The PDK used here is ASAP7 with modified .lib files: the timing, capacitance and power values were changed, while the .lef, .gds and wire RC files are unchanged. All results below are for the modified .lib, and differ from what the original PDK gives.

--- config.mk ---
export PLATFORM = asap7
export DESIGN_NAME = spi_rx_ctrl
export DESIGN_NICKNAME = d
export VERILOG_FILES = /design/src/rtl/spi_rx_ctrl.sv
export SDC_FILE = /design/constraint.sdc
export NUM_CORES = 1
export LEC_CHECK = 0
export BUFFER_PORTS_ARGS = -buffer_cell BUFx2_ASAP7_75t_R
export CORE_AREA = 2 2 8.8 10.3
export CORNER = TC
export CTS_CLUSTER_SIZE = 20
export DETAILED_ROUTE_END_ITERATION = 10
export DIE_AREA = 0 0 10.8 12.3
export GPL_TIMING_DRIVEN = 0
export PLACE_DENSITY = 0.54
export SYNTH_ARGS = -nofsm -noshare
export SYNTH_HDL_FRONTEND = slang
export SYNTH_SLANG_ARGS = --single-unit
export TC_NLDM_LIB_FILES = /design/modified/asap7sc7p5t_AO_RVT_TT_nldm_211120.lib /design/modified/asap7sc7p5t_INVBUF_RVT_TT_nldm_220122.lib /design/modified/asap7sc7p5t_OA_RVT_TT_nldm_211120.lib /design/modified/asap7sc7p5t_SIMPLE_RVT_TT_nldm_211120.lib /design/modified/asap7sc7p5t_SEQ_RVT_TT_nldm_220123.lib
--- constraint.sdc ---
# times in ps, capacitances in fF
create_clock -name clk -period 310 [get_ports clk]
set_clock_uncertainty 20 [all_clocks]
set_input_delay 62 -clock clk [delete_from_list [all_inputs] [get_ports clk]]
set_output_delay 62 -clock clk [all_outputs]
set_load 0.5 [all_outputs]
--- src/rtl/spi_rx_ctrl.sv ---
// SPI mode-0 (MSB first) slave receive sequencer: syncs the pins, drives an external deserializer, holds words for the core.
// Optional feature macro: SPI_RX_TIMEOUT_EN (abort a stalled frame after TIMEOUT_CYCLES idle clk cycles).
`timescale 1ns/1ps

module spi_rx_ctrl #(
  parameter int WIDTH          = 8,
  parameter int SYNC_STAGES    = 2,
  parameter int TIMEOUT_CYCLES = 1024
) (
  input  logic             clk,
  input  logic             rst,
  input  logic             sclk,
  input  logic             ss_n,
  input  logic             mosi,
  output logic             des_en,
  output logic             des_bit,
  input  logic [WIDTH-1:0] des_data,
  output logic [WIDTH-1:0] rx_data,
  output logic             rx_valid,
  input  logic             rx_ready,
  output logic             overrun,
  output logic             abort,
  output logic             busy
);

  // Handshake: rx_data is offered while rx_valid=1; the word is consumed on the clk edge
  // where rx_valid & rx_ready are both high, and rx_valid never drops without that.

  localparam int CNT_W = (WIDTH > 1) ? $clog2(WIDTH) : 1;
  localparam logic [CNT_W-1:0] LAST_BIT = CNT_W'(WIDTH - 1);

  typedef enum logic [1:0] {
    S_IDLE  = 2'd0,
    S_SHIFT = 2'd1,
    S_LOAD  = 2'd2
`ifdef SPI_RX_TIMEOUT_EN
    , S_WAIT_SS = 2'd3
`endif
  } state_e;

  logic [SYNC_STAGES-1:0] sclk_sync_q, sclk_sync_d;
  logic [SYNC_STAGES-1:0] ss_sync_q, ss_sync_d;
  logic [SYNC_STAGES-1:0] mosi_sync_q, mosi_sync_d;
  logic                   sclk_prev_q, sclk_prev_d;
  logic                   evt_q, evt_d;
  logic                   rx_bit_q, rx_bit_d;
  state_e                 state_q, state_d;
  logic [CNT_W-1:0]       bit_cnt_q, bit_cnt_d;
  logic [WIDTH-1:0]       rx_data_q, rx_data_d;
  logic                   rx_valid_q, rx_valid_d;
  logic                   overrun_q, overrun_d;
  logic                   abort_q, abort_d;

`ifdef SPI_RX_TIMEOUT_EN
  localparam int TO_W = $clog2(TIMEOUT_CYCLES + 1);
  localparam logic [TO_W-1:0] TO_LAST = TO_W'(TIMEOUT_CYCLES - 1);
  logic [TO_W-1:0] to_cnt_q, to_cnt_d;
`endif

  logic sclk_s, ss_s, mosi_s;

  assign sclk_s = sclk_sync_q[SYNC_STAGES-1];
  assign ss_s   = ss_sync_q[SYNC_STAGES-1];
  assign mosi_s = mosi_sync_q[SYNC_STAGES-1];

  // The sample event is registered together with the mosi bit so both reach the
  // deserializer in the same cycle.
  assign des_en   = (state_q == S_SHIFT) && evt_q && !ss_s;
  assign des_bit  = des_en & rx_bit_q;
  assign rx_data  = rx_data_q;
  assign rx_valid = rx_valid_q;
  assign overrun  = overrun_q;
  assign abort    = abort_q;
  assign busy     = (state_q != S_IDLE);

  always_comb begin
    sclk_sync_d = {sclk_sync_q[SYNC_STAGES-2:0], sclk};
    ss_sync_d   = {ss_sync_q[SYNC_STAGES-2:0], ss_n};
    mosi_sync_d = {mosi_sync_q[SYNC_STAGES-2:0], mosi};
    sclk_prev_d = sclk_s;
    evt_d       = sclk_s && !sclk_prev_q && !ss_s;
    rx_bit_d    = mosi_s;

    state_d    = state_q;
    bit_cnt_d  = bit_cnt_q;
    rx_data_d  = rx_data_q;
    rx_valid_d = rx_valid_q && !rx_ready;
    overrun_d  = 1'b0;
    abort_d    = 1'b0;
`ifdef SPI_RX_TIMEOUT_EN
    to_cnt_d   = '0;
`endif

    case (state_q)
      S_IDLE: begin
        bit_cnt_d = '0;
        if (!ss_s) state_d = S_SHIFT;
      end

      S_SHIFT: begin
        if (ss_s) begin
          abort_d   = (bit_cnt_q != '0);
          bit_cnt_d = '0;
          state_d   = S_IDLE;
        end else if (evt_q) begin
          if (bit_cnt_q == LAST_BIT) begin
            bit_cnt_d = '0;
            state_d   = S_LOAD;
          end else begin
            bit_cnt_d = bit_cnt_q + 1'b1;
          end
`ifdef SPI_RX_TIMEOUT_EN
        end else if (bit_cnt_q != '0) begin
          if (to_cnt_q == TO_LAST) begin
            abort_d   = 1'b1;
            bit_cnt_d = '0;
            state_d   = S_WAIT_SS;
          end else begin
            to_cnt_d = to_cnt_q + 1'b1;
          end
`endif
        end
      end

      S_LOAD: begin
        // A pop on this same edge frees the register, so the new word still fits.
        if (!rx_valid_q || rx_ready) begin
          rx_data_d  = des_data;
          rx_valid_d = 1'b1;
        end else begin
          overrun_d = 1'b1;
        end
        bit_cnt_d = '0;
        state_d   = ss_s ? S_IDLE : S_SHIFT;
      end

`ifdef SPI_RX_TIMEOUT_EN
      S_WAIT_SS: begin
        if (ss_s) state_d = S_IDLE;
      end
`endif

      default: begin
        bit_cnt_d = '0;
        state_d   = S_IDLE;
      end
    endcase
  end

  always_ff @(posedge clk or posedge rst) begin
    if (rst) begin
      sclk_sync_q <= '0;
      ss_sync_q   <= '1;
      mosi_sync_q <= '0;
      sclk_prev_q <= 1'b0;
      evt_q       <= 1'b0;
      rx_bit_q    <= 1'b0;
      state_q     <= S_IDLE;
      bit_cnt_q   <= '0;
      rx_data_q   <= '0;
      rx_valid_q  <= 1'b0;
      overrun_q   <= 1'b0;
      abort_q     <= 1'b0;
`ifdef SPI_RX_TIMEOUT_EN
      to_cnt_q    <= '0;
`endif
    end else begin
      sclk_sync_q <= sclk_sync_d;
      ss_sync_q   <= ss_sync_d;
      mosi_sync_q <= mosi_sync_d;
      sclk_prev_q <= sclk_prev_d;
      evt_q       <= evt_d;
      rx_bit_q    <= rx_bit_d;
      state_q     <= state_d;
      bit_cnt_q   <= bit_cnt_d;
      rx_data_q   <= rx_data_d;
      rx_valid_q  <= rx_valid_d;
      overrun_q   <= overrun_d;
      abort_q     <= abort_d;
`ifdef SPI_RX_TIMEOUT_EN
      to_cnt_q    <= to_cnt_d;
`endif
    end
  end

endmodule

--- asap7_excerpts/config.mk ---
# Excerpt of asap7/config.mk
# The design's config.mk overrides what is set with ?=.
export DONT_USE_CELLS          = *x1p*_ASAP7* *xp*_ASAP7*
export DONT_USE_CELLS          += SDF* ICG*
export MIN_ROUTING_LAYER       ?= M2
export MIN_CLK_ROUTING_LAYER   ?= M4
export MAX_ROUTING_LAYER       ?= M7
--- asap7_excerpts/tech.lef ---
# Excerpt of asap7/lef/asap7_tech_1x_201209.lef
LAYER M2
  TYPE ROUTING ;
  DIRECTION HORIZONTAL ;
  WIDTH 0.018 ;
  PITCH 0.045 0.036 ;
END M2
LAYER M3
  TYPE ROUTING ;
  DIRECTION VERTICAL ;
  PITCH 0.036 ;
  WIDTH 0.018 ;
END M3
LAYER M4
  TYPE ROUTING ;
  DIRECTION HORIZONTAL ;
  PITCH 0.048 ;
  WIDTH 0.024 ;
END M4
LAYER M5
  TYPE ROUTING ;
  DIRECTION VERTICAL ;
  PITCH 0.048 ;
  WIDTH 0.024 ;
END M5
LAYER M6
  TYPE ROUTING ;
  DIRECTION HORIZONTAL ;
  PITCH 0.064 ;
  WIDTH 0.032 ;
END M6
LAYER M7
  TYPE ROUTING ;
  DIRECTION VERTICAL ;
  PITCH 0.064 ;
  WIDTH 0.032 ;
  TYPE ROUTING ;
  DIRECTION VERTICAL ;
END M7
# Excerpt of asap7/lef/asap7sc7p5t_28_R_1x_220121a.lef
SITE asap7sc7p5t
  CLASS CORE ;
  SIZE 0.054 BY 0.270 ;
END asap7sc7p5t
--- asap7_excerpts/setRC.tcl ---
# Excerpt of asap7/setRC.tcl
# kohm/um and fF/um, for estimates until the routed wires are extracted.
set_layer_rc -layer M2 -resistance 4.62311E-02 -capacitance 1.84542E-01
set_layer_rc -layer M3 -resistance 3.63251E-02 -capacitance 1.53955E-01
set_layer_rc -layer M4 -resistance 2.03083E-02 -capacitance 1.89434E-01
set_layer_rc -layer M5 -resistance 1.93005E-02 -capacitance 1.71593E-01
set_layer_rc -layer M6 -resistance 1.18619E-02 -capacitance 1.76146E-01
set_layer_rc -layer M7 -resistance 1.25311E-02 -capacitance 1.47030E-01
set_wire_rc -signal -resistance 3.23151E-02 -capacitance 1.73323E-01
set_wire_rc -clock -resistance 5.13971E-02 -capacitance 1.44549E-01
--- asap7_excerpts/modified/cells.lib ---
/* modified .lib: these are not the original PDK's values */
/* An excerpt, not the whole library; the values are the modified ones that the flow read. Cells:
   for some kinds of gate, the type with the most total area after synthesis of run 1. Some cells of
   the worst setup path after synthesis of run 1 are included. Delay tables are given for some arcs
   of that path, cut to the rows and columns near its slews and loads. Further tables are examples,
   with their first few index points only. Units and nominal conditions, the same in each file, are
   given once. Other cells, attributes and tables are omitted. */
/* /design/modified/asap7sc7p5t_AO_RVT_TT_nldm_211120.lib (modified) */
library (asap7sc7p5t_AO_RVT_TT_nldm_211120) {
  delay_model : table_lookup;
  capacitive_load_unit (1,ff);
  leakage_power_unit : "1pW";
  time_unit : "1ps";
  voltage_unit : "1V";
  nom_voltage : 0.7;
  lu_table_template (delay_template_7x7_x1) {
    variable_1 : input_net_transition;
    variable_2 : total_output_net_capacitance;
  }
  cell (AO21x1_ASAP7_75t_R) {
    area : 0.08748;
    leakage_power () {
      value : 126.186;
    }
    pin (Y) {
      direction : output;
      function : "(A1 * A2) + (B)";
      max_capacitance : 46.08;
      timing () {
        related_pin : "A1";
        timing_sense : positive_unate;
        timing_type : combinational;
        cell_rise (delay_template_7x7_x1) {
          index_1 ("5, 10, 20");
          index_2 ("0.72, 1.44, 2.88");
          values ( \
            "27.767, 33.217, 43.1201", \
            "29.6121, 35.0594, 44.9534", \
            "33.0012, 38.4542, 48.3684" \
          );
        }
      }
    }
    pin (A1) {
      direction : input;
      capacitance : 0.383657;
    }
    pin (A2) {
      direction : input;
      capacitance : 0.393314;
    }
    pin (B) {
      direction : input;
      capacitance : 0.393809;
    }
  }
}
/* /design/modified/asap7sc7p5t_INVBUF_RVT_TT_nldm_220122.lib (modified) */
library (asap7sc7p5t_INVBUF_RVT_TT_nldm_211120) {
  lu_table_template (delay_template_7x7_x1) {
    variable_1 : input_net_transition;
    variable_2 : total_output_net_capacitance;
  }
  power_lut_template (power_template_7x7_x1) {
    variable_1 : input_transition_time;
    variable_2 : total_output_net_capacitance;
  }
  cell (BUFx2_ASAP7_75t_R) {
    area : 0.0729;
    leakage_power () {
      value : 79.1271;
    }
    pin (Y) {
      direction : output;
      function : "A";
      max_capacitance : 92.16;
      timing () {
        related_pin : "A";
        timing_sense : positive_unate;
        timing_type : combinational;
        cell_rise (delay_template_7x7_x1) {
          index_1 ("5, 10");
          index_2 ("1.44, 2.88");
          values ( \
            "20.2241, 24.1837", \
            "22.3471, 26.2235" \
          );
        }
      }
    }
    pin (A) {
      direction : input;
      capacitance : 0.416738;
    }
  }
  cell (INVx1_ASAP7_75t_R) {
    area : 0.04374;
    leakage_power () {
      value : 29.6721;
    }
    pin (Y) {
      direction : output;
      function : "!A";
      max_capacitance : 46.08;
      internal_power () {
        related_pin : "A";
        rise_power (power_template_7x7_x1) {
          index_1 ("5, 10");
          index_2 ("0.72, 1.44, 2.88");
          values ( \
            "0.11185, 0.114776, 0.116754", \
            "0.106938, 0.109699, 0.110544" \
          );
        }
      }
    }
    pin (A) {
      direction : input;
      capacitance : 0.458747;
    }
  }
  cell (INVx4_ASAP7_75t_R) {
    area : 0.08748;
    pin (Y) {
      direction : output;
      function : "!A";
      max_capacitance : 184.32;
      timing () {
        related_pin : "A";
        timing_sense : negative_unate;
        timing_type : combinational;
        cell_rise (delay_template_7x7_x1) {
          index_1 ("20, 40, 80, 160");
          index_2 ("2.88, 5.76");
          values ( \
            "20.8348, 27.9558", \
            "27.9829, 37.7862", \
            "37.6485, 51.0843", \
            "50.7638, 69.5543" \
          );
        }
      }
    }
    pin (A) {
      direction : input;
      capacitance : 1.72897;
    }
  }
}
/* /design/modified/asap7sc7p5t_OA_RVT_TT_nldm_211120.lib (modified) */
library (asap7sc7p5t_OA_RVT_TT_nldm_211120) {
  lu_table_template (delay_template_7x7_x1) {
    variable_1 : input_net_transition;
    variable_2 : total_output_net_capacitance;
  }
  cell (OA21x2_ASAP7_75t_R) {
    area : 0.10206;
    leakage_power () {
      value : 96.0239;
    }
    pin (Y) {
      direction : output;
      function : "(A1 * B) + (A2 * B)";
      max_capacitance : 92.16;
      timing () {
        related_pin : "A1";
        timing_sense : positive_unate;
        timing_type : combinational;
        cell_rise (delay_template_7x7_x1) {
          index_1 ("5, 10");
          index_2 ("1.44, 2.88, 5.76");
          values ( \
            "21.8763, 25.7012, 32.3399", \
            "23.4537, 27.276, 33.9065" \
          );
        }
      }
    }
    pin (A1) {
      direction : input;
      capacitance : 0.538043;
    }
    pin (A2) {
      direction : input;
      capacitance : 0.567344;
    }
    pin (B) {
      direction : input;
      capacitance : 0.555474;
    }
  }
}
/* /design/modified/asap7sc7p5t_SIMPLE_RVT_TT_nldm_211120.lib (modified) */
library (asap7sc7p5t_SIMPLE_RVT_TT_nldm_211120) {
  lu_table_template (delay_template_7x7_x1) {
    variable_1 : input_net_transition;
    variable_2 : total_output_net_capacitance;
  }
  power_lut_template (power_template_7x7_x1) {
    variable_1 : input_transition_time;
    variable_2 : total_output_net_capacitance;
  }
  cell (AND2x2_ASAP7_75t_R) {
    area : 0.08748;
    leakage_power () {
      value : 97.3609;
    }
    pin (Y) {
      direction : output;
      function : "(A * B)";
      max_capacitance : 92.16;
    }
    pin (A) {
      direction : input;
      capacitance : 0.401161;
    }
    pin (B) {
      direction : input;
      capacitance : 0.436847;
    }
  }
  cell (AND3x2_ASAP7_75t_R) {
    area : 0.10206;
    pin (Y) {
      direction : output;
      function : "(A * B * C)";
      max_capacitance : 92.16;
      timing () {
        related_pin : "C";
        timing_sense : positive_unate;
        timing_type : combinational;
        cell_rise (delay_template_7x7_x1) {
          index_1 ("5, 10, 20, 40");
          index_2 ("1.44, 2.88");
          values ( \
            "34.7368, 39.8734", \
            "35.953, 41.1144", \
            "38.0984, 43.2494", \
            "41.9779, 47.1875" \
          );
        }
      }
    }
    pin (A) {
      direction : input;
      capacitance : 0.49008;
    }
    pin (B) {
      direction : input;
      capacitance : 0.457168;
    }
    pin (C) {
      direction : input;
      capacitance : 0.484815;
    }
  }
  cell (AND3x4_ASAP7_75t_R) {
    area : 0.20412;
    pin (Y) {
      direction : output;
      function : "(A * B * C)";
      max_capacitance : 184.32;
      timing () {
        related_pin : "B";
        timing_sense : positive_unate;
        timing_type : combinational;
        cell_rise (delay_template_7x7_x1) {
          index_1 ("40, 80");
          index_2 ("2.88, 5.76");
          values ( \
            "43.2971, 48.4562", \
            "51.509, 56.8228" \
          );
        }
      }
    }
    pin (A) {
      direction : input;
      capacitance : 0.825776;
    }
    pin (B) {
      direction : input;
      capacitance : 0.79086;
    }
    pin (C) {
      direction : input;
      capacitance : 0.817377;
    }
  }
  cell (NAND2x1_ASAP7_75t_R) {
    area : 0.08748;
    leakage_power () {
      value : 76.6378;
    }
    pin (Y) {
      direction : output;
      function : "(!A) + (!B)";
      max_capacitance : 46.08;
      timing () {
        related_pin : "A";
        timing_sense : negative_unate;
        timing_type : combinational;
        cell_rise (delay_template_7x7_x1) {
          index_1 ("5, 10, 20");
          index_2 ("0.72, 1.44");
          values ( \
            "10.2733, 13.2079", \
            "11.9716, 15.0025", \
            "15.5932, 18.567" \
          );
        }
      }
    }
    pin (A) {
      direction : input;
      capacitance : 0.92087;
    }
    pin (B) {
      direction : input;
      capacitance : 0.921008;
    }
  }
  cell (NOR2x2_ASAP7_75t_R) {
    area : 0.1458;
    leakage_power () {
      value : 160.843;
    }
    pin (Y) {
      direction : output;
      function : "(!A * !B)";
      max_capacitance : 92.16;
      timing () {
        related_pin : "A";
        timing_sense : negative_unate;
        timing_type : combinational;
        cell_rise (delay_template_7x7_x1) {
          index_1 ("5, 10, 20");
          index_2 ("1.44, 2.88");
          values ( \
            "13.7601, 17.9803", \
            "15.9606, 20.2082", \
            "19.4316, 24.1758" \
          );
        }
      }
    }
    pin (A) {
      direction : input;
      capacitance : 1.58325;
    }
    pin (B) {
      direction : input;
      capacitance : 1.68168;
    }
  }
  cell (OR4x1_ASAP7_75t_R) {
    area : 0.10206;
    leakage_power () {
      value : 53.2961;
    }
    pin (Y) {
      direction : output;
      function : "(A) + (B) + (C) + (D)";
      max_capacitance : 46.08;
      timing () {
        related_pin : "A";
        timing_sense : positive_unate;
        timing_type : combinational;
        cell_rise (delay_template_7x7_x1) {
          index_1 ("5, 10");
          index_2 ("0.72, 1.44");
          values ( \
            "14.3063, 17.5559", \
            "16.1029, 19.3372" \
          );
        }
      }
      internal_power () {
        related_pin : "D";
        rise_power (power_template_7x7_x1) {
          index_1 ("5, 10, 20");
          index_2 ("0.72, 1.44, 2.88");
          values ( \
            "0.109663, 0.114174, 0.118104", \
            "0.106157, 0.110454, 0.114578", \
            "0.101631, 0.104754, 0.108507" \
          );
        }
      }
    }
    pin (A) {
      direction : input;
      capacitance : 0.500787;
    }
    pin (B) {
      direction : input;
      capacitance : 0.463558;
    }
    pin (C) {
      direction : input;
      capacitance : 0.460133;
    }
    pin (D) {
      direction : input;
      capacitance : 0.476475;
    }
  }
  cell (TIEHIx1_ASAP7_75t_R) {
    area : 0.04374;
    leakage_power () {
      value : 0.447185;
    }
    pin (H) {
      direction : output;
      function : "1";
    }
  }
  cell (XOR2x2_ASAP7_75t_R) {
    area : 0.16038;
    leakage_power () {
      value : 126.826;
    }
    pin (Y) {
      direction : output;
      function : "(A * !B) + (!A * B)";
      max_capacitance : 92.16;
      timing () {
        related_pin : "A";
        timing_sense : positive_unate;
        timing_type : combinational;
        when : "!B";
        cell_rise (delay_template_7x7_x1) {
          index_1 ("5, 10, 20");
          index_2 ("1.44, 2.88");
          values ( \
            "34.044, 39.8178", \
            "35.8269, 41.5966", \
            "39.1326, 44.8754" \
          );
        }
      }
    }
    pin (A) {
      direction : input;
      capacitance : 0.653794;
    }
    pin (B) {
      direction : input;
      capacitance : 0.690142;
    }
  }
}
/* /design/modified/asap7sc7p5t_SEQ_RVT_TT_nldm_220123.lib (modified) */
library (asap7sc7p5t_SEQ_RVT_TT_nldm_220123) {
  lu_table_template (delay_template_7x7) {
    variable_1 : input_net_transition;
    variable_2 : total_output_net_capacitance;
  }
  power_lut_template (passive_power_template_7x1) {
    variable_1 : input_transition_time;
  }
  cell (DFFASRHQNx1_ASAP7_75t_R) {
    area : 0.37908;
    leakage_power () {
      value : 300.097;
    }
    pin (QN) {
      direction : output;
      function : "IQN";
      max_capacitance : 46.08;
      timing () {
        related_pin : "CLK";
        timing_sense : non_unate;
        timing_type : rising_edge;
        cell_fall (delay_template_7x7) {
          index_1 ("5, 10");
          index_2 ("1.44, 2.88, 5.76, 11.52");
          values ( \
            "64.5276, 74.6099, 89.5163, 113.509", \
            "66.4423, 76.5294, 91.4357, 115.433" \
          );
        }
      }
    }
    pin (CLK) {
      direction : input;
      capacitance : 0.407351;
      internal_power () {
        when : "(!D * !RESETN * !SETN * !QN)";
        rise_power (passive_power_template_7x1) {
          index_1 ("5, 10");
          values ( \
            "0.242983, 0.240338" \
          );
        }
      }
    }
    pin (D) {
      direction : input;
      capacitance : 0.494278;
    }
    pin (RESETN) {
      direction : input;
      capacitance : 0.651015;
    }
    pin (SETN) {
      direction : input;
      capacitance : 0.949916;
    }
    ff (IQN,IQNN) {
      clear : "!SETN";
      clocked_on : "CLK";
      next_state : "!D";
      preset : "!RESETN";
    }
  }
}
The following results are with the modified .lib, not the original.
# Cells and area after synthesis of run 1, for the excerpt's cell types
[synth_cells_by_type]
columns = ["cell", "count", "total_area_um2"]
rows = [
  ["DFFASRHQNx1", 25, 9.477],
  ["OR4x1", 10, 1.021],
  ["INVx1", 20, 0.875],
  ["OA21x2", 8, 0.816],
  ["AND2x2", 4, 0.350],
  ["AND3x2", 3, 0.306],
  ["AND3x4", 1, 0.204],
  ["AO21x1", 2, 0.175],
  ["NAND2x1", 2, 0.175],
  ["XOR2x2", 1, 0.160],
  ["BUFx2", 2, 0.146],
  ["NOR2x2", 1, 0.146],
  ["INVx4", 1, 0.087],
  ["TIEHIx1", 1, 0.044],
  ["other types (6)", 9, 0.816],
  ["total", 90, 14.799],
]

# Slew, load and delay along the worst setup path after synthesis of run 1
# OpenSTA, ideal clock, no wires.
[synth_path_start]
path_kind = "register to output"
launch_clk_at_ps = 0.0
[synth_path_arcs]
columns = ["cell", "arc", "edge_in_out", "input_transition_ps", "load_cap_fF", "cell_delay_ps"]
rows = [
  ["DFFASRHQNx1", "CLK to QN", "rise to fall", 0.0, 4.73, 82.3],
  ["INVx4", "A to Y", "fall to rise", 55.4, 4.41, 37.7],
  ["AND3x4", "B to Y", "rise to rise", 43.4, 2.70, 43.7],
  ["AND3x2", "C to Y", "rise to rise", 17.8, 0.50, 34.3],
]
[synth_path_end]
t_arrival_ps = 197.9
required_ps = 228.0
slack_ps = 30.1

The following results are with the modified .lib, not the original.
==> results of run 1 <==
==> state kept, by name, summed over array words and instances, names as in the netlist <==
register	flops
abort	1
state_q	2
rx_bit_q	1
evt_q	1
sclk_sync_q	2
rx_valid	1
bit_cnt_q	3
sclk_prev_q	1
ss_sync_q	2
mosi_sync_q	2
overrun	1
rx_data	8
==> logic make-up after synthesis <==
family	share of synthesized area, %
buffers and inverters	9.06
flip-flops	64.0
AND/OR/NAND/NOR	17.2
AO/OA/AOI/OAI	8.28
XOR/XNOR	1.08
other	0.296
==> metrics by stage <==
step                      hold WS, ps  area, sq um
after global placement           38.1         19.6
after detailed placement         39.0         19.8
after CTS                        11.4         21.0
after global routing             9.91         21.1
after floorplan                  30.5         15.8
final                            13.0         21.1
==> cells in the final DEF, fill, tap and decap left out, types with 2 or more instances in the layout <==
cell and instances:
AND3x1 3, NAND2x1 2, BUFx2 38, INVx1 19, BUFx3 6, AND3x2 3
AND2x2 4, OR4x1 10, DFFASRHQNx1 25, OA21x2 8, INVx2 3, AO21x1 2
TIEHIx1 25
==> power by group through the flow <==
stage	Combinational [uW]	Sequential, uW	Clock [uW]
final	12.4	57.1	35.1
after global routing	13.4	57.2	39.0
after CTS	12.2	57.1	36.3
after detailed placement	9.99	59.4	0
after global placement	8.95	59.4	0
after floorplan	5.60	59.2	0
==> worst paths after layout <==
path                                       end  depth (start not counted)
worst max-delay path                   des_bit                          4
worst min-delay path                rx_data[3]                          3
worst max register to register      rx_data[1]                          5
worst min register to register    ss_sync_q[1]                          1
max in group asynchronous         ss_sync_q[0]                          4
min in group clk                mosi_sync_q[0]                          3
==> area by class of cell <==
cell class	instances	area [sq um]	share of cell area, %
timing repair buffer	40	3.19	15.1
tie	25	1.09	5.18
tap	60	1.75	8.29
buffer	3	0.262	1.24
clock buffer	3	0.219	1.04
clock inverter	1	0.0729	0.346
inverter	23	1.09	5.18
sequential	25	9.48	44.9
multi-input combinational	38	3.94	18.7
==> per-layer routing <==
| metal | share of wire [%] | vias up |
|---|---|---|
| M4 | 6.8 | 23 |
| M3 | 52 | 58 |
| M7 | 0 | - |
| M1 | - | 394 |
| M2 | 33 | 541 |
| M6 | 0 | 0 |
| M5 | 7.2 | 0 |
==> worst max-delay path, cell delays in order, from the launching register on <==
cell and delay, ps:
DFFASRHQNx1 85, INVx4 23, AND3x4 37, AND3x2 34, BUFx3 20
==> what timing repair did <==
item	in CTS	in global routing
endpoints found under the hold margin	10	0
endpoints found under the setup margin	3	3
hold buffers	7	0
setup buffers	4	1
gates cloned	0	0
gates resized for setup	1	0
==> out/metrics.cfg, run 1 <==
[logic_synthesis]
syn_area_per_cell_sq_um = 0.164
yosys_most_used_dff = DFFASRHQNx1
synth_common_cells = 25 x DFFASRHQNx1, 20 x INVx1, 10 x OR4x1
synth_seq_area_share_pct = 64.0
ys_types = 20
syn_area_sq_um = 14.8
synth.most_common_cell = DFFASRHQNx1
yosys_warnings = 1
netlist_instances = 90
ys_async_sr_fraction_pct = 100
ys_ff_latch = 25
synth_top_cell_by_area = DFFASRHQNx1
synth.area.top_cells = DFFASRHQNx1 64%, OR4x1 6.9%, INVx1 5.9%
synth_top_area_share_pct = 64.0

[finish]
fin_util_pct = 38.9
nets = 173
final-instance-count-excl-fill = 218
drive_gt1_share_pct = 44.3
area_growth_pct = 42.6
fillers = 285
n_antenna_cell = 0

[routing]
drc_errors = 0
routedWlPerCell_um = 1.34
routedLengthm2_um = 96
routed-wl-m4_um = 20
initialDrtViolationCount = 37
dr.pass1.iters = 2
vias = 1016
ant_nets = 0
wl_um = 292
wl_m3_um = 153
vias_per_cell = 4.66

[critical_path]
cp.arrival_ps = 256
worst_setup_path_start_kind = register
required_ps = 228
path_max_fanout = 3
worstSetupEndpointType = output pin
cp-startpoint = state_q[0]
r2r_start = state_q[1]
r2r_slack_ps = 66
crit_type = register to output pin

[timing]
fin_ws_ps = -28.1
rsz0062_at_grt = true
maxSlewViolCount = 0
worst_pin_slew_ps = 69.1
max-slew-margin-rel_pct = 78.4
setup_tns_ps = -46.7
layout_min_cycle_time_ps = 338
finalHoldViolCount = 0
layout_worst_path_cycle_share_pct = 109
setup_violations = 2
max_freq_mhz = 2960

[die]
die_x_um = 10.8
die_h_um = 12.3
die-area_sq_um = 133
coreArea_sq_um = 54.2
row_count = 30
initial_utilization_pct = 27.3
num_io_pins = 28

[worst_hold_path]
hold_class = input port to async pin

[power_and_ir_drop]
total_power_uw = 105
pwr-share-comb_pct = 11.9
vdd.ir_drop.worst_v = 0.00135
power_frac_clock_pct = 33.5
switching_share_pct = 32.0
switchingPower_uw = 33.5
p_leak_uw = 0.0107
seq_power_share_pct = 54.6
p_int_uw = 71.1
p_per_area_nw_per_um2 = 4960

[global_routing]
grtUsageTotal_pct = 2.78
grt_max_degree = 19
grtUsagem3_pct = 5.75
grt-busiest-layer = M3
grt_pass1_vias = 1015
gr-usage-m4_pct = 1.09
gr-total-overflow = 0
grtUsagem2_pct = 5.17
grt_first_pass_wirelength_um = 462

[outcome]
violations = setup timing
status = finished with violations

[clock_network]
cts_root_buffer = BUFx2
cts_max_level = 1
cts.sinks = 25
cts_tree = built
clk_pin_slew_ps = 43
clock_path_buffers = 2
clk_latency_ps = 57
numCtsBuffers = 3

[run]
maxCapViolations = 0

[placement]
io_buffers = 27
gp_congestion = 0.486
dp_hpwl_um = 224
dp.cells = 202
dpl_worst_slack_ps = -6.90

Power figures use the tool's default switching activity.
==> inputs of run 2 (changes only) <==
--- a/config.mk
+++ b/config.mk
@@ -7,9 +7,9 @@
 export LEC_CHECK = 0
 export BUFFER_PORTS_ARGS = -buffer_cell BUFx2_ASAP7_75t_R
-export CORE_AREA = 2 2 8.8 10.3
+export CORE_AREA = 1 1 7.8 9.3
 export CORNER = TC
 export CTS_CLUSTER_SIZE = 20
 export DETAILED_ROUTE_END_ITERATION = 10
-export DIE_AREA = 0 0 10.8 12.3
+export DIE_AREA = 0 0 8.8 10.3
 export GPL_TIMING_DRIVEN = 0
 export PLACE_DENSITY = 0.54
==> constraint.sdc (replaced) <==
# times in ps, capacitances in fF
create_clock -name clk -period 310 [get_ports clk]
set_clock_uncertainty 20 [all_clocks]
set_input_delay 31 -clock clk [delete_from_list [all_inputs] [get_ports clk]]
set_output_delay 31 -clock clk [all_outputs]
set_load 0.5 [all_outputs]
The following results are with the modified .lib, not the original.
==> run 2 against run 1 <==
Effect of this change:
- the flow now finishes without violations
- sequential share of layout area shrank 1.6 points
- clock-buffer cell count stayed put
- clock power is 5% higher
- hold slack worse by 12 ps
- flip-flop and latch count unchanged
- combinational power grew 16%
- register-to-register slack improved by 2 ps
- cell area is 3.8% higher
- critical path type unchanged
- largest power group unchanged
==> out/metrics.cfg, run 2 (synthesis gave the netlist of run 1 again) <==
[global_routing]
grt_max_degree = 18  ; -1
gr-total-overflow = 0  ; unchanged
grtUsageTotal_pct = 3.73  ; +0.95 points
grt_first_pass_wirelength_um = 434  ; -6.1%
grt_pass1_vias = 1081  ; +6.5%

[power_and_ir_drop]
pwr-share-comb_pct = 13.3  ; +1.4 points
switching_share_pct = 32.2  ; +0.17 points
power_frac_clock_pct = 34.0  ; +0.5 points
p_int_uw = 73.3  ; +3.1%
p_per_area_nw_per_um2 = 4940  ; -0.40%
vdd.ir_drop.worst_v = 0.00156  ; +16%
switchingPower_uw = 34.8  ; +3.9%
p_leak_uw = 0.0110  ; +3.4%
seq_power_share_pct = 52.8  ; -1.8 points

[routing]
initialDrtViolationCount = 66  ; +78%
vias_per_cell = 4.63  ; -0.68%
ant_nets = 0  ; unchanged
routedWlPerCell_um = 1.11  ; -17%
dr.pass1.iters = 2  ; unchanged
vias = 1060  ; +4.3%
wl_um = 254  ; -13%
drc_errors = 0  ; unchanged

[finish]
final_cell_mix = 51 x BUFx2, 25 x DFFASRHQNx1, 25 x TIEHIx1
final_common_cell = BUFx2
regArea_sq_um = 9.48  ; unchanged
largest_register_ffs = 8  ; unchanged
fin_util_pct = 40.1  ; +1.2 points
area_growth_pct = 48.0
multi_input_area_sq_um = 3.94  ; unchanged
fillers = 292  ; +2.5%
n_antenna_cell = 0  ; unchanged
drive_gt1_share_pct = 47.9  ; +3.6 points
nets = 184  ; +6.4%

[timing]
max_freq_mhz = 3230  ; +9.3%
rsz0062_at_grt = true
worst_pin_slew_ps = 75.4  ; +6.33 ps
layout_min_cycle_time_ps = 309  ; -28.6 ps
layout_worst_path_cycle_share_pct = 99.8  ; -9.2 points
finalHoldViolCount = 0  ; unchanged
setup_violations = 0  ; -2
maxSlewViolCount = 0  ; unchanged
max-slew-margin-rel_pct = 76.4  ; -2.0 points
holdWs_ps = 1.03  ; -12.0 ps

[worst_hold_path]
hold_class = input port to async pin

[critical_path]
slowest_stage = DFFASRHQNx1
crit_type = register to output pin
required_ps = 259  ; +31 ps
r2r_slack_ps = 68  ; +2 ps
worstSetupEndpointType = output pin
path_max_fanout = 3  ; unchanged
r2r-end = rx_data[2]
cp_cell_sequence = INVx4 > AND3x4 > AND3x2 > BUFx3
r2r_cells = 4  ; -1
cp.arrival_ps = 258  ; +2 ps
r2r_start = state_q[0]
critPathMaxStageDelay_ps = 86  ; about the same
worst_setup_path_start_kind = register

[die]
initial_utilization_pct = 27.1  ; -0.22 points
die-area_sq_um = 90.6  ; -32%
row_count = 30  ; unchanged
num_io_pins = 28  ; unchanged
die_x_um = 8.80  ; -19%
coreArea_sq_um = 54.7  ; +0.81%
die_h_um = 10.3  ; -16%

[placement]
io_buffers = 27  ; unchanged
dp_hpwl_um = 195  ; -13%
gp_congestion = 0.481  ; -1.0%

[outcome]
status = finished clean

[run]
maxCapViolations = 0  ; unchanged

[clock_network]
clock_path_buffers = 2  ; unchanged
numCtsBuffers = 3  ; unchanged
cts_root_buffer = BUFx2
cts_max_level = 1  ; unchanged
clk_pin_slew_ps = 49  ; +6 ps
cts.sinks = 25  ; unchanged
cts_tree = built
clk_latency_ps = 57  ; about the same

[run 2: worst max-delay path: cells and delay by family (launching register included)]
family	cells	cell delay, ps
simple gates	2	72
buf+inv	2	43
flops	1	86
[run 2: through the flow]
| stage | instances | total power [uW] | setup TNS (ps) | worst slack, ps | instance area [sq um] |
|---|---|---|---|---|---|
| finish | 229 | 108 | 0 | 0.567 | 21.9 |
| global route | 229 | 113 | -9.81 | -9.81 | 21.9 |
| CTS | 225 | 109 | -1.82 | -1.82 | 21.6 |
| detailed placement | 202 | 69.4 | 0 | 25.2 | 19.8 |
| global placement | 201 | 68.4 | 0 | 22.3 | 19.6 |
| floorplan | 114 | 64.8 | 0 | 61.1 | 15.8 |
[run 2: per-layer routing]
| metal | vias to the layer above | GRT usage (%) | wire length, um |
|---|---|---|---|
| M7 | - | 0 | 0 |
| M6 | 0 | 0 | 0 |
| M5 | 0 | 2.22 | 19 |
| M4 | 22 | 1.28 | 13 |
| M3 | 44 | 7.75 | 131 |
| M2 | 578 | 7.01 | 90 |
| M1 | 416 | - | - |
[run 2: power by group through the flow]
stage	Sequential, uW	Combinational [uW]	Clock [uW]
5_1_grt	57.1	15.4	40.5
6_report	57.0	14.4	36.7
3_3_place_gp	59.4	8.93	0
3_5_place_dp	59.4	9.97	0
2_1_floorplan	59.2	5.60	0
4_1_cts	57.1	13.7	38.4
[run 2: how the worst max path moves through the flow]
stage                   endpoint  cells after the start  slack, ps        from
finish                   des_bit                      4        0.6  state_q[0]
global route             des_bit                      4        -10  state_q[0]
CTS                      des_bit                      4         -2  state_q[0]
detailed placement       des_bit                      4         25  state_q[0]
global placement    ss_sync_q[1]                      2         22         rst
floorplan                des_bit                      3         61  state_q[0]
[run 2: layout make-up]
type	count	area share, %
plain buffers	3	1.20
tie cells	25	4.99
flip-flops and latches	25	43.3
well taps	60	7.99
repair buffers	51	18.1
clock inverters	1	0.466
multi-input cells	38	18.0
inverters	23	4.99
clock buffers	3	0.999
[run 2: timing repair]
action / 4_1_cts / 5_1_grt
gates resized for setup: 1 / 0
setup buffers: 3 / 0
endpoints found under the setup margin: 2 / 1
pin swaps: 0 / 0
hold endpoints to repair: 16 / 4
hold buffers: 16 / 4
